$ cat config.mk
export PLATFORM = asap7
export DESIGN_NAME = instruction_fetch
export DESIGN_NICKNAME = d
export VERILOG_FILES = /design/src/rtl/instruction_fetch.sv
export SDC_FILE = /design/constraint.sdc
export NUM_CORES = 1
export LEC_CHECK = 0
export ABC_CLOCK_PERIOD_IN_PS = 998
export BUFFER_PORTS_ARGS = -buffer_cell BUFx2_ASAP7_75t_R
export CAP_MARGIN = 20
export CORE_MARGIN = 2
export CORE_UTILIZATION = 40
export CORNER = TC
export DETAILED_ROUTE_END_ITERATION = 16
export PLACE_DENSITY = 0.63
export SLEW_MARGIN = 25
export SYNTH_ARGS = -nofsm -noshare
export SYNTH_HDL_FRONTEND = slang
export SYNTH_SLANG_ARGS = --single-unit
$ cat constraint.sdc
# times in ps, capacitances in fF
create_clock -name i_Clock -period 998 [get_ports i_Clock]
set_clock_uncertainty 5 [all_clocks]
set_input_delay 49.9 -clock i_Clock [delete_from_list [all_inputs] [get_ports i_Clock]]
set_output_delay 49.9 -clock i_Clock [all_outputs]
set_load 5 [all_outputs]
$ cat src/rtl/instruction_fetch.sv
// Fetch stage: owns the PC, issues one cache read per cycle when the output
// FIFO has room, and pairs the one-cycle-late cache data with its PC.
module instruction_fetch #(
    parameter logic [31:0] RESET_VECTOR = 32'h00000000,
    parameter int          FIFO_DEPTH   = 2
) (
    input  logic        i_Clock,
    input  logic        i_Reset_n,
    output logic [31:0] o_CacheAddress,
    input  logic [31:0] i_CacheData,
    input  logic        i_CacheAddressMisaligned,
    input  logic        i_Redirect,
    input  logic [31:0] i_RedirectTarget,
    output logic        o_Valid,
    input  logic        i_Ready,
    output logic [31:0] o_PC,
    output logic [31:0] o_Instruction,
    output logic        o_Exception
);
    localparam int          AW      = $clog2(FIFO_DEPTH);
    localparam logic [AW:0] DEPTH_W = (AW + 1)'(FIFO_DEPTH);

    typedef enum logic {
        ST_FETCH = 1'b0,
        ST_HALT  = 1'b1
    } state_t;

    state_t        state_q, state_d;
    logic [31:0]   pc_q, pc_d;
    logic          inflight_q, inflight_d;
    logic [31:0]   inflight_pc_q, inflight_pc_d;
    logic          inflight_fault_q, inflight_fault_d;
    logic [AW-1:0] rd_ptr_q, rd_ptr_d;
    logic [AW-1:0] wr_ptr_q, wr_ptr_d;
    logic [AW:0]   count_q, count_d;
    logic [31:0]   pc_mem_q  [FIFO_DEPTH];
    logic [31:0]   pc_mem_d  [FIFO_DEPTH];
    logic [31:0]   ins_mem_q [FIFO_DEPTH];
    logic [31:0]   ins_mem_d [FIFO_DEPTH];
    logic          exc_mem_q [FIFO_DEPTH];
    logic          exc_mem_d [FIFO_DEPTH];

    logic          pop;
    logic          push;
    logic          issue;
    logic [AW:0]   occupancy;

    assign o_Valid        = (count_q != '0);
    assign o_PC           = o_Valid ? pc_mem_q[rd_ptr_q]  : 32'd0;
    assign o_Instruction  = o_Valid ? ins_mem_q[rd_ptr_q] : 32'd0;
    assign o_Exception    = o_Valid ? exc_mem_q[rd_ptr_q] : 1'b0;
    assign o_CacheAddress = pc_q;

    // Inflight fetches reserve a FIFO slot so a returning word always fits.
    assign pop       = o_Valid & i_Ready;
    assign push      = inflight_q & ~i_Redirect;
    assign occupancy = count_q + (AW + 1)'(inflight_q);
    assign issue     = (state_q == ST_FETCH) && !i_Redirect &&
                       ((occupancy < DEPTH_W) || ((occupancy == DEPTH_W) && pop));

    always_comb begin
        state_d          = state_q;
        pc_d             = pc_q;
        inflight_d       = inflight_q;
        inflight_pc_d    = inflight_pc_q;
        inflight_fault_d = inflight_fault_q;
        rd_ptr_d         = rd_ptr_q;
        wr_ptr_d         = wr_ptr_q;
        count_d          = count_q;
        pc_mem_d         = pc_mem_q;
        ins_mem_d        = ins_mem_q;
        exc_mem_d        = exc_mem_q;

        if (i_Redirect) begin
            state_d    = ST_FETCH;
            pc_d       = i_RedirectTarget;
            inflight_d = 1'b0;
            rd_ptr_d   = '0;
            wr_ptr_d   = '0;
            count_d    = '0;
        end else begin
            if (push) begin
                pc_mem_d[wr_ptr_q]  = inflight_pc_q;
                ins_mem_d[wr_ptr_q] = inflight_fault_q ? 32'd0 : i_CacheData;
                exc_mem_d[wr_ptr_q] = inflight_fault_q;
                wr_ptr_d            = wr_ptr_q + AW'(1);
            end
            if (pop) begin
                rd_ptr_d = rd_ptr_q + AW'(1);
            end
            count_d    = count_q + (AW + 1)'(push) - (AW + 1)'(pop);
            inflight_d = issue;
            if (issue) begin
                inflight_pc_d    = pc_q;
                inflight_fault_d = i_CacheAddressMisaligned;
                if (i_CacheAddressMisaligned) begin
                    state_d = ST_HALT;
                end else begin
                    pc_d = pc_q + 32'd4;
                end
            end
        end
    end

    always_ff @(posedge i_Clock) begin
        if (!i_Reset_n) begin
            state_q          <= ST_FETCH;
            pc_q             <= RESET_VECTOR;
            inflight_q       <= 1'b0;
            inflight_pc_q    <= 32'd0;
            inflight_fault_q <= 1'b0;
            rd_ptr_q         <= '0;
            wr_ptr_q         <= '0;
            count_q          <= '0;
        end else begin
            state_q          <= state_d;
            pc_q             <= pc_d;
            inflight_q       <= inflight_d;
            inflight_pc_q    <= inflight_pc_d;
            inflight_fault_q <= inflight_fault_d;
            rd_ptr_q         <= rd_ptr_d;
            wr_ptr_q         <= wr_ptr_d;
            count_q          <= count_d;
        end
    end

    // Storage needs no reset: outputs are masked while the FIFO is empty.
    always_ff @(posedge i_Clock) begin
        pc_mem_q  <= pc_mem_d;
        ins_mem_q <= ins_mem_d;
        exc_mem_q <= exc_mem_d;
    end

    always_ff @(posedge i_Clock) begin
        if (i_Reset_n && push && !pop) begin
            assert (count_q != DEPTH_W);
        end
    end
endmodule

==> qor.csv, run 1 <==
metric,value,unit
run_status,finished clean,
number_of_vias_after_detailed_routing,10294,
asyncSetResetFlopFracSynth,0,%
synth_largest_type_area_fraction,42.73,%
power.net_switching,0.0001688,W
detailedRoute.firstPassIterationCount,4,
postSynthRegisterBits,201,
clock_power_share,30.4,%
portBuffers,166,
crit_path_max_fanout,86,
grt_util_all_layers,7.175,%
worstSkewPairLatency,98,ps
postSynth.topFlopCell,DFFHQNx1_ASAP7_75t_R,
internal_power,0.0004784,W
layout_min_cycle_time,471.1,ps
critical_path_type,flip-flop to output port,
design.portCount,167,
drv_cap,0,
clk_root_buffer_cell,BUFx4_ASAP7_75t_R,
report.final.setup_viol,0,
final_design_area_no_fill,163.3,um^2
clock_tree_from_tritoncts,done,
cp.required,943,ps
dp_worst_setup_slack,588.0,ps
postCtsResizedCells,0,
grt_pass1_wl,4845,um
clock_path_buffers,3,
core_area,333.1,um^2
worst_ep_arrival_time,416,ps
area_overhead_of_the_layout_relative_to_synthesis,19.04,%
ys_seq_area_share,42.73,%
timing.final.ws_setup,526.9,ps
die-width,22.52,um
post-synth-top-count-cell,DFFHQNx1_ASAP7_75t_R,
worst_slew_margin_rel,35.41,%
post-route-period-util,47.21,%
critPathLaunchType,flip-flop,
power.density_cell_area,3964,nW/um^2
total_leakage_power,146.6,nW
timing_max_transition_violations_final,0,
post_synth_instance_area,137.2,um^2
detailedPlacementHpwl,2058,um
yosys-top-cells-count,"201 x DFFHQNx1_ASAP7_75t_R, 173 x INVx1_ASAP7_75t_R, 171 x NAND2x1_ASAP7_75t_R",
drc_errors,0,
die_area,507.1,um^2
syn_avg_cell_area,0.1229,um^2
final_layout_size_suffix_gt1_share,42.35,%
yosys.cell_types.count,31,
grt_max_degree,99,
post_syn_instances,1116,
hold_violations,0,
floorplan.rows,67,
global_route.overflow_total,0,
grt_pass1_vias,9033,
gp_routability_congestion,0.5474,
post_drt_via_cell_ratio,6.890,
p_sw_share,26.07,%
rsz0062_at_grt,false,
chipHeight,22.52,um
average_wire_per_standard_cell,2.114,um
seqPwrFrac,50.3,%
syn_nets,1185,
initial_core_util,41.18,%
worst_hold_path_type,input pin to flip-flop,
htree_levels,1,
ys.warnings.count,1,
clkSlewWorstSetupHoldPaths,16,ps
cts_inserted_buffers,26,
cts_num_sinks,201,
comb_power_share,19.4,%
max_slew.worst_pin.slew,206.7,ps
finalCoreUtilization,49.02,%
synth_area_leaders,"DFFHQNx1_ASAP7_75t_R 43%, NAND2x1_ASAP7_75t_R 11%, OA211x2_ASAP7_75t_R 9.3%",
nets,1414,
dpl_cell_area,148.0,um^2
worst_ir_drop_vdd,1.030,mV
routed_wirelength,3159,um
timing.critical_path.to_type,output port,
p_total,0.0006473,W
final.setup.tns,0,ps
yosys.area.top_type,DFFHQNx1_ASAP7_75t_R,
antennaDiodeCount,0,
iteration_0_drc_markers,355,
detail-route-antenna-nets,0,
max_freq,2.122,GHz
## placed cells by master, fill, tap and decap left out, drive strengths merged, types with 3 or more instances in the layout
| cell type | count |
|---|---|
| AOI21 | 3 |
| OA21 | 88 |
| AO32 | 8 |
| NAND2 | 171 |
| NOR2 | 5 |
| NOR3 | 4 |
| BUF | 333 |
| OR2 | 6 |
| AND2 | 23 |
| DFFHQN | 201 |
| AO22 | 6 |
| OR3 | 24 |
| XNOR2 | 6 |
| AND3 | 80 |
| OA211 | 109 |
| AO21 | 76 |
| OAI21 | 6 |
| OR5 | 4 |
| AND4 | 6 |
| INV | 174 |
| OR4 | 17 |
## per-layer routing
layer	share of wire, %	track usage [%]	vias to the layer above	wire [um]
M2	44	18.23	5477	1391
M3	42	12.64	554	1338
M1	-	-	4171	-
M4	11	2.836	92	337
M6	0	0	0	0
M5	2.9	1.400	0	92
M7	0	0	-	0
## critical path, cell delays in order (launching register included)
cell	delay [ps]
DFFHQNx3_ASAP7_75t_R	126
BUFx6f_ASAP7_75t_R	74
NAND2x1_ASAP7_75t_R	34
OA211x2_ASAP7_75t_R	31
BUFx2_ASAP7_75t_R	29
## cell type report
class	count	area [um^2]
clock buffer	42	6.080
clock inverter	1	0.07290
fill	1781	169.8
inverter	173	7.567
multi-input combinational	652	64.33
sequential	201	58.66
tap	134	3.907
timing repair buffer	291	22.69
## power groups by stage
stage / combinational [W] / sequential (W) / clock [W]
after floorplan: 0.000102 / 0.000329 / 0
after global placement: 0.000114 / 0.000334 / 0
after detailed placement: 0.000117 / 0.000333 / 0
after CTS: 0.000125 / 0.000326 / 0.000199
after global routing: 0.000133 / 0.000328 / 0.000208
final: 0.000125 / 0.000325 / 0.000196
## registers in the layout, summed over array words and instances, names as in the netlist
signal,flops
wr_ptr_q,1
rd_ptr_q,1
inflight_q,1
inflight_pc_q,32
o_CacheAddress,32
state_q,1
pc_mem_q,64
ins_mem_q,64
count_q,2
inflight_fault_q,1
exc_mem_q,2
## path summary, 6_finish.rpt
| kind | start | to | slack, ps | depth (start not counted) |
|---|---|---|---|---|
| min | i_RedirectTarget[24] | o_CacheAddress[24] | 7 | 4 |
| min reg2reg | ins_mem_q[22] | ins_mem_q[22] | 60 | 2 |
| max reg2reg | inflight_q | o_CacheAddress[15] | 599 | 6 |
| max | rd_ptr_q | o_PC[13] | 527 | 4 |
## stage by stage
stage / instances / hold slack, ps
2_1_floorplan: 1116 / 58.34
3_3_place_gp: 1335 / 59.54
3_5_place_dp: 1337 / 59.51
4_1_cts: 1483 / 0.9593
5_1_grt: 1494 / 0.3118
6_report: 1494 / 6.629
## timing repair
action                     4_1_cts  5_1_grt
hold buffers                   103        7
hold endpoints to repair        96        7
setup buffers                    0        0
setup endpoints to repair        0        0
## cells by family after synthesis
kind of cell / count (synthesis) / synth area share, %
simple gates: 342 / 22.44
compound gates: 303 / 23.64
buf+inv: 263 / 10.38
flops: 201 / 42.73
xor+xnor: 7 / 0.8184
Power figures use the tool's default switching activity.
==> inputs of run 2 (changes only) <==
--- a/config.mk
+++ b/config.mk
@@ -5,14 +5,14 @@
 export SDC_FILE = /design/constraint.sdc
 export NUM_CORES = 1
 export LEC_CHECK = 0
-export ABC_CLOCK_PERIOD_IN_PS = 998
+export ABC_CLOCK_PERIOD_IN_PS = 390
 export BUFFER_PORTS_ARGS = -buffer_cell BUFx2_ASAP7_75t_R
 export CAP_MARGIN = 20
 export CORE_MARGIN = 2
 export CORE_UTILIZATION = 40
 export CORNER = TC
 export DETAILED_ROUTE_END_ITERATION = 16
-export PLACE_DENSITY = 0.63
+export PLACE_DENSITY = 0.65
 export SLEW_MARGIN = 25
 export SYNTH_ARGS = -nofsm -noshare
 export SYNTH_HDL_FRONTEND = slang
==> constraint.sdc (replaced) <==
# times in ps, capacitances in fF
create_clock -name i_Clock -period 390 [get_ports i_Clock]
set_clock_uncertainty 5 [all_clocks]
set_input_delay 19.5 -clock i_Clock [delete_from_list [all_inputs] [get_ports i_Clock]]
set_output_delay 19.5 -clock i_Clock [all_outputs]
set_load 5 [all_outputs]
==> run 2 against run 1 <==
  * Non-clock buffer count increased by 149
  * Via count up 7.4%
  * Register-to-register slack lost 580 ps
  * Final cell count grew 9.9%
  * Sequential power grew to 2.6 times the previous value
  * Clock power grew to 2.6 times the previous value
  * Sequential share of layout area down 2.2 points
  * Setup slack worse by 510 ps
  * Die area unchanged
  * Routed wire length increased by 4.3%
  * Critical path depth unchanged
  * Largest power group unchanged
==> qor.csv, run 2 (synthesis results as in run 1) <==
metric,value,unit,change
placed_cells_incl_taps,1349,,was 1337
run_status,finished clean,,unchanged
nets,1561,,was 1414
total_leakage_power,158.9,nW,was 146.6 nW
seqPwrFrac,49.4,%,was 50.3%
iteration_0_drc_markers,298,,was 355
rsz0062_at_grt,false,,unchanged
worst_ir_drop_vdd,2.710,mV,was 1.030 mV
critPathLaunchType,flip-flop,,unchanged
timing_max_transition_violations_final,0,,unchanged
core_area,333.1,um^2,unchanged
area_overhead_of_the_layout_relative_to_synthesis,26.62,%,was 19.04%
registers_with_the_most_flip_flops,"ins_mem_q x64, pc_mem_q x64",,unchanged
max_slew.worst_pin.slew,174.0,ps,was 206.7 ps
post_drt_via_cell_ratio,6.733,,was 6.890
drc_errors,0,,unchanged
final-instance-count-excl-fill,1642,,was 1494
most-common-layout-cells,"418 x BUFx2_ASAP7_75t_R, 199 x DFFHQNx1_ASAP7_75t_R, 173 x INVx1_ASAP7_75t_R, 171 x NAND2x1_ASAP7_75t_R, 109 x OA211x2_ASAP7_75t_R",,"was 282 x BUFx2_ASAP7_75t_R, 199 x DFFHQNx1_ASAP7_75t_R, 173 x INVx1_ASAP7_75t_R, 171 x NAND2x1_ASAP7_75t_R, 109 x OA211x2_ASAP7_75t_R"
post-route-period-util,96.02,%,
drv_cap,0,,unchanged
worst_hold_path_type,input pin to flip-flop,,unchanged
crit_path_max_fanout,44,,was 86
routed_wirelength,3296,um,was 3159 um
number_of_vias_after_detailed_routing,11055,,was 10294
power.net_switching,0.0004413,W,was 0.0001688 W
average_wire_per_standard_cell,2.007,um,was 2.114 um
detailedRoute.firstPassIterationCount,4,,unchanged
max_freq,2.670,GHz,
cp.required,366,ps,was 943 ps
detail-route-antenna-nets,0,,unchanged
grt_max_degree,69,,was 99
internal_power,0.001241,W,was 0.0004784 W
comb_power_share,20.5,%,was 19.4%
detailedPlacementHpwl,2105,um,was 2058 um
p_sw_share,26.22,%,was 26.07%
cts_num_sinks,201,,unchanged
htree_levels,1,,unchanged
portBuffers,166,,unchanged
worst_ep_arrival_time,350,ps,was 416 ps
timing.critical_path.to_type,output port,,unchanged
initial_core_util,41.18,%,unchanged
final_layout_size_suffix_gt1_share,48.01,%,was 42.35%
grt_pass1_vias,10028,,was 9033
report.final.setup_viol,0,,unchanged
global_route.overflow_total,0,,unchanged
antennaDiodeCount,0,,unchanged
worstSkewPairLatency,97,ps,was 98 ps
clock_path_buffers,3,,unchanged
hold_violations,0,,unchanged
grt_util_all_layers,7.540,%,was 7.175%
power.density_cell_area,9687,nW/um^2,was 3964 nW/um^2
worst_slew_margin_rel,45.61,%,was 35.41%
critical_path_type,flip-flop to output port,,unchanged
clkSlewWorstSetupHoldPaths,16,ps,about the same
final.setup.tns,0,ps,unchanged
gp_routability_congestion,0.5451,,was 0.5474
grt_pass1_wl,5132,um,was 4845 um
cts_inserted_buffers,24,,was 26
layout_commonest_cell,BUFx2_ASAP7_75t_R,,unchanged
clock_tree_from_tritoncts,done,,unchanged
die_area,507.1,um^2,unchanged
chipHeight,22.52,um,unchanged
clk_root_buffer_cell,BUFx4_ASAP7_75t_R,,unchanged
layout_min_cycle_time,374.5,ps,
design.portCount,167,,unchanged
floorplan.rows,67,,unchanged
clock_power_share,30.1,%,was 30.4%
die-width,22.52,um,unchanged
[run 2: cell types whose count changed in the layout (fill, tap and decap cells not counted), moves of 3 or more]
cell / previous run / this run
BUFx12f_ASAP7_75t_R: 3 / 0
BUFx6f_ASAP7_75t_R: 2 / 11
BUFx2_ASAP7_75t_R: 282 / 418
BUFx3_ASAP7_75t_R: 7 / 13
[run 2: metrics by stage]
step / setup slack (ps) / utilization, % / hold WS (ps) / power (W) / instance area, um^2
floorplan: 58.06 / - / 33.64 / 0.001102 / 137.2
global placement: 41.45 / 44.78 / 49.89 / 0.001150 / 149.2
detailed placement: 38.65 / 44.78 / 50.04 / 0.001151 / 149.2
CTS: 7.866 / 52.06 / 0.02942 / 0.001689 / 173.4
global route: 3.461 / 52.15 / 0.05460 / 0.001736 / 173.7
finish: 15.52 / 52.15 / 3.932 / 0.001683 / 173.7
[run 2: what timing repair did]
action                                  CTS  global route
hold endpoints to repair                100             2
setup buffers                             0             1
gates resized for setup                   0             0
hold buffers                            248             2
endpoints found under the setup margin    0            28
[run 2: power by group through the flow]
stage	Sequential [W]	Combinational (W)	Clock [W]
2_1_floorplan	0.000841	0.000261	0
3_3_place_gp	0.000850	0.000299	0
5_1_grt	0.000837	0.000366	0.000534
4_1_cts	0.000832	0.000344	0.000513
3_5_place_dp	0.000851	0.000300	0
6_report	0.000831	0.000345	0.000506
[run 2: cell type report]
| class | count | area [um^2] |
|---|---|---|
| Inverter | 173 | 7.567 |
| Clock inverter | 3 | 0.2187 |
| Clock buffer | 39 | 5.963 |
| Fill cell | 1726 | 159.4 |
| Tap cell | 134 | 3.907 |
| Sequential cell | 201 | 58.66 |
| Multi-Input combinational cell | 652 | 64.33 |
| Timing Repair Buffer | 440 | 33.07 |
[run 2: routing by layer]
layer | routed length (um) | GRT usage [%]
M2 | 1360 | 18.31
M3 | 1453 | 14.14
M4 | 404 | 3.072
M5 | 77 | 1.188
M6 | 0 | 0
M7 | 0 | 0
[run 2: critical path: stages, from the launching register on]
cell and delay (ps):
DFFHQNx3_ASAP7_75t_R 104, BUFx6f_ASAP7_75t_R 49, NAND2x1_ASAP7_75t_R 26, OA211x2_ASAP7_75t_R 29, BUFx2_ASAP7_75t_R 28
[run 2: worst paths after layout]
kind / cells after the start / to / slack (ps) / from
setup / recovery: 4 / o_Instruction[25] / 16 / rd_ptr_q
setup reg to reg: 9 / o_CacheAddress[10] / 18 / inflight_q
hold / removal: 6 / ins_mem_q[60] / 4 / i_CacheData[28]
hold reg to reg: 2 / ins_mem_q[2] / 60 / ins_mem_q[2]
==> inputs of run 3 (changes only) <==
--- a/config.mk
+++ b/config.mk
@@ -6,13 +6,14 @@
 export NUM_CORES = 1
 export LEC_CHECK = 0
 export ABC_CLOCK_PERIOD_IN_PS = 390
-export BUFFER_PORTS_ARGS = -buffer_cell BUFx2_ASAP7_75t_R
 export CAP_MARGIN = 20
 export CORE_MARGIN = 2
 export CORE_UTILIZATION = 40
 export CORNER = TC
 export DETAILED_ROUTE_END_ITERATION = 16
-export PLACE_DENSITY = 0.65
+export DONT_BUFFER_PORTS = 1
+export GPL_ROUTABILITY_DRIVEN = 0
+export PLACE_DENSITY = 0.61
 export SLEW_MARGIN = 25
 export SYNTH_ARGS = -nofsm -noshare
 export SYNTH_HDL_FRONTEND = slang
==> run 3 against run 2 <==
  * Setup slack got worse by 26 ps
  * Largest cell class unchanged
  * Via count fell by 1.1%
  * Sequential power barely moved
  * The run now ends with negative setup slack unresolved
  * Critical path depth fell by 1
  * Total power rose by 1.4%
  * Flip-flop and latch count did not move
  * Non-clock buffer count fell by 57
  * Utilization fell by 1.0 points
==> qor.csv, run 3 (synthesis results as in run 1) <==
metric,value,unit,change
postCtsHoldBufs,247,,was 248
timing.critical_path.buf_inv,1,,was 2
finalCoreUtilization,51.10,%,was 52.15%
cts_num_sinks,201,,unchanged
global_route.overflow_total,0,,unchanged
worst_setup_path_startpoint,rd_ptr_q,,unchanged
total_leakage_power,155.2,nW,was 158.9 nW
iteration_0_drc_markers,269,,was 298
hold_path_startpoint,i_CacheData[5],,was i_CacheData[28]
worst_r2r_startpoint,count_q[0],,was inflight_q
htree_levels,1,,unchanged
clk_root_buffer_cell,BUFx4_ASAP7_75t_R,,unchanged
timing.hold.ws,4.374,ps,was 3.932 ps
grt_pass1_vias,9433,,was 10028
worst_ep_arrival_time,376,ps,was 350 ps
layout_commonest_cell,BUFx2_ASAP7_75t_R,,unchanged
critPathLaunchType,flip-flop,,unchanged
drv_cap,0,,unchanged
routed_wirelength,3446,um,was 3296 um
crit_path_max_fanout,82,,was 44
antennaDiodeCount,0,,unchanged
timing.critical_path.to_type,output port,,unchanged
critPathTopFamily,flip-flops,,unchanged
most-common-layout-cells,"370 x BUFx2_ASAP7_75t_R, 199 x DFFHQNx1_ASAP7_75t_R, 173 x INVx1_ASAP7_75t_R, 171 x NAND2x1_ASAP7_75t_R, 109 x OA211x2_ASAP7_75t_R",,"was 418 x BUFx2_ASAP7_75t_R, 199 x DFFHQNx1_ASAP7_75t_R, 173 x INVx1_ASAP7_75t_R, 171 x NAND2x1_ASAP7_75t_R, 109 x OA211x2_ASAP7_75t_R"
worst_ir_drop_vdd,2.652,mV,was 2.710 mV
postCtsResizedCells,0,,unchanged
die_area,507.1,um^2,unchanged
die-width,22.52,um,unchanged
floorplan.rows,67,,unchanged
path_cells,"BUFx6f, NAND2x1, OA211x2",,"was BUFx6f, NAND2x1, OA211x2, BUFx2"
worst_slew_margin_rel,13.89,%,was 45.61%
report.final.setup_viol,15,,was 0
power.density_cell_area,10030,nW/um^2,was 9687 nW/um^2
clkSlewWorstSetupHoldPaths,15,ps,was 16 ps
grt_max_degree,99,,was 69
clock_path_buffers,3,,unchanged
core_area,333.1,um^2,unchanged
registers_with_the_most_flip_flops,"ins_mem_q x64, pc_mem_q x64",,unchanged
run_status,"finished, violations left",,was finished clean
final-instance-count-excl-fill,1589,,was 1642
dp_worst_setup_slack,44.15,ps,was 38.65 ps
max_slew.worst_pin.slew,275.6,ps,was 174.0 ps
cts_inserted_buffers,26,,was 24
layout_min_cycle_time,400.3,ps,was 374.5 ps
crit_slowest_cell,DFFHQNx3_ASAP7_75t_R,,unchanged
hold_violations,0,,unchanged
post-route-period-util,102.6,%,was 96.02%
portBuffers,0,,was 166
worst_hold_path_type,input pin to flip-flop,,unchanged
timing_max_transition_violations_final,0,,unchanged
initial_core_util,41.18,%,unchanged
setup_repair_bufs_after_cts,0,,unchanged
worstSkewPairLatency,98,ps,was 97 ps
detail-route-antenna-nets,0,,unchanged
post_drt_via_cell_ratio,6.881,,was 6.733
critical_path_type,flip-flop to output port,,unchanged
clock_tree_from_tritoncts,done,,unchanged
chipHeight,22.52,um,unchanged
p_total,0.001707,W,was 0.001683 W
max_freq,2.498,GHz,was 2.670 GHz
cp.required,366,ps,about the same
grt_util_all_layers,7.600,%,was 7.540%
failed_checks,negative setup slack,,
grt_pass1_wl,5049,um,was 5132 um
timing.final.ws_setup,-10.33,ps,was 15.52 ps
rsz0062_at_grt,false,,unchanged
final_layout_size_suffix_gt1_share,46.12,%,was 48.01%
average_wire_per_standard_cell,2.169,um,was 2.007 um
design.portCount,167,,unchanged
placed_cells_incl_taps,1181,,was 1349
critPathMaxStageDelay,70,ps,was 104 ps
detailedRoute.firstPassIterationCount,4,,unchanged
nets,1506,,was 1561
number_of_vias_after_detailed_routing,10934,,was 11055
area_overhead_of_the_layout_relative_to_synthesis,24.08,%,was 26.62%
drc_errors,0,,unchanged
detailedPlacementHpwl,2108,um,was 2105 um
run 3: cell count changes in the layout (fill, tap and decap cells not counted), sizes merged:
cell / change
INV: -3
BUF: -50
run 3: worst paths after layout:
kind | end | slack [ps] | cells past startpoint
max reg2reg | o_CacheAddress[26] | 20 | 8
min reg2reg | pc_mem_q[18] | 59 | 2
min | ins_mem_q[5] | 4 | 6
max | o_PC[2] | -10 | 3
run 3: area by class of cell:
class / instances / area [um^2]
well taps: 134 / 3.907
flip-flops and latches: 201 / 58.66
clock buffers: 46 / 6.415
inverters: 173 / 7.567
multi-input cells: 652 / 64.33
repair buffers: 383 / 29.35
fillers: 1658 / 162.9
run 3: routing by layer:
metal	wire (um)	global-route usage, %
M7	0	0
M6	0	0
M5	100	1.550
M4	425	3.789
M3	1559	14.57
M2	1361	17.15
run 3: worst min-delay path, cell delays in order:
cell	delay, ps
BUFx2_ASAP7_75t_R	15
BUFx2_ASAP7_75t_R	18
AND3x1_ASAP7_75t_R	15
BUFx2_ASAP7_75t_R	17
AO21x1_ASAP7_75t_R	17
BUFx2_ASAP7_75t_R	18
run 3: stage by stage:
step	setup TNS, ps	instance area, um^2
CTS	0	161.1
detailed placement	0	136.7
global route	0	170.2
global placement	0	136.7
finish	-101.6	170.2
floorplan	0	137.2
run 3: power breakdown:
group	switching (W)	total, W	leakage (nW)	internal (W)
combinational	0.000157	0.000360	101	0.000203
clock	0.000218	0.000515	8.27	0.000297
sequential	0.0000690	0.000832	45.8	0.000763
total	0.000444	0.00171	155	0.00126
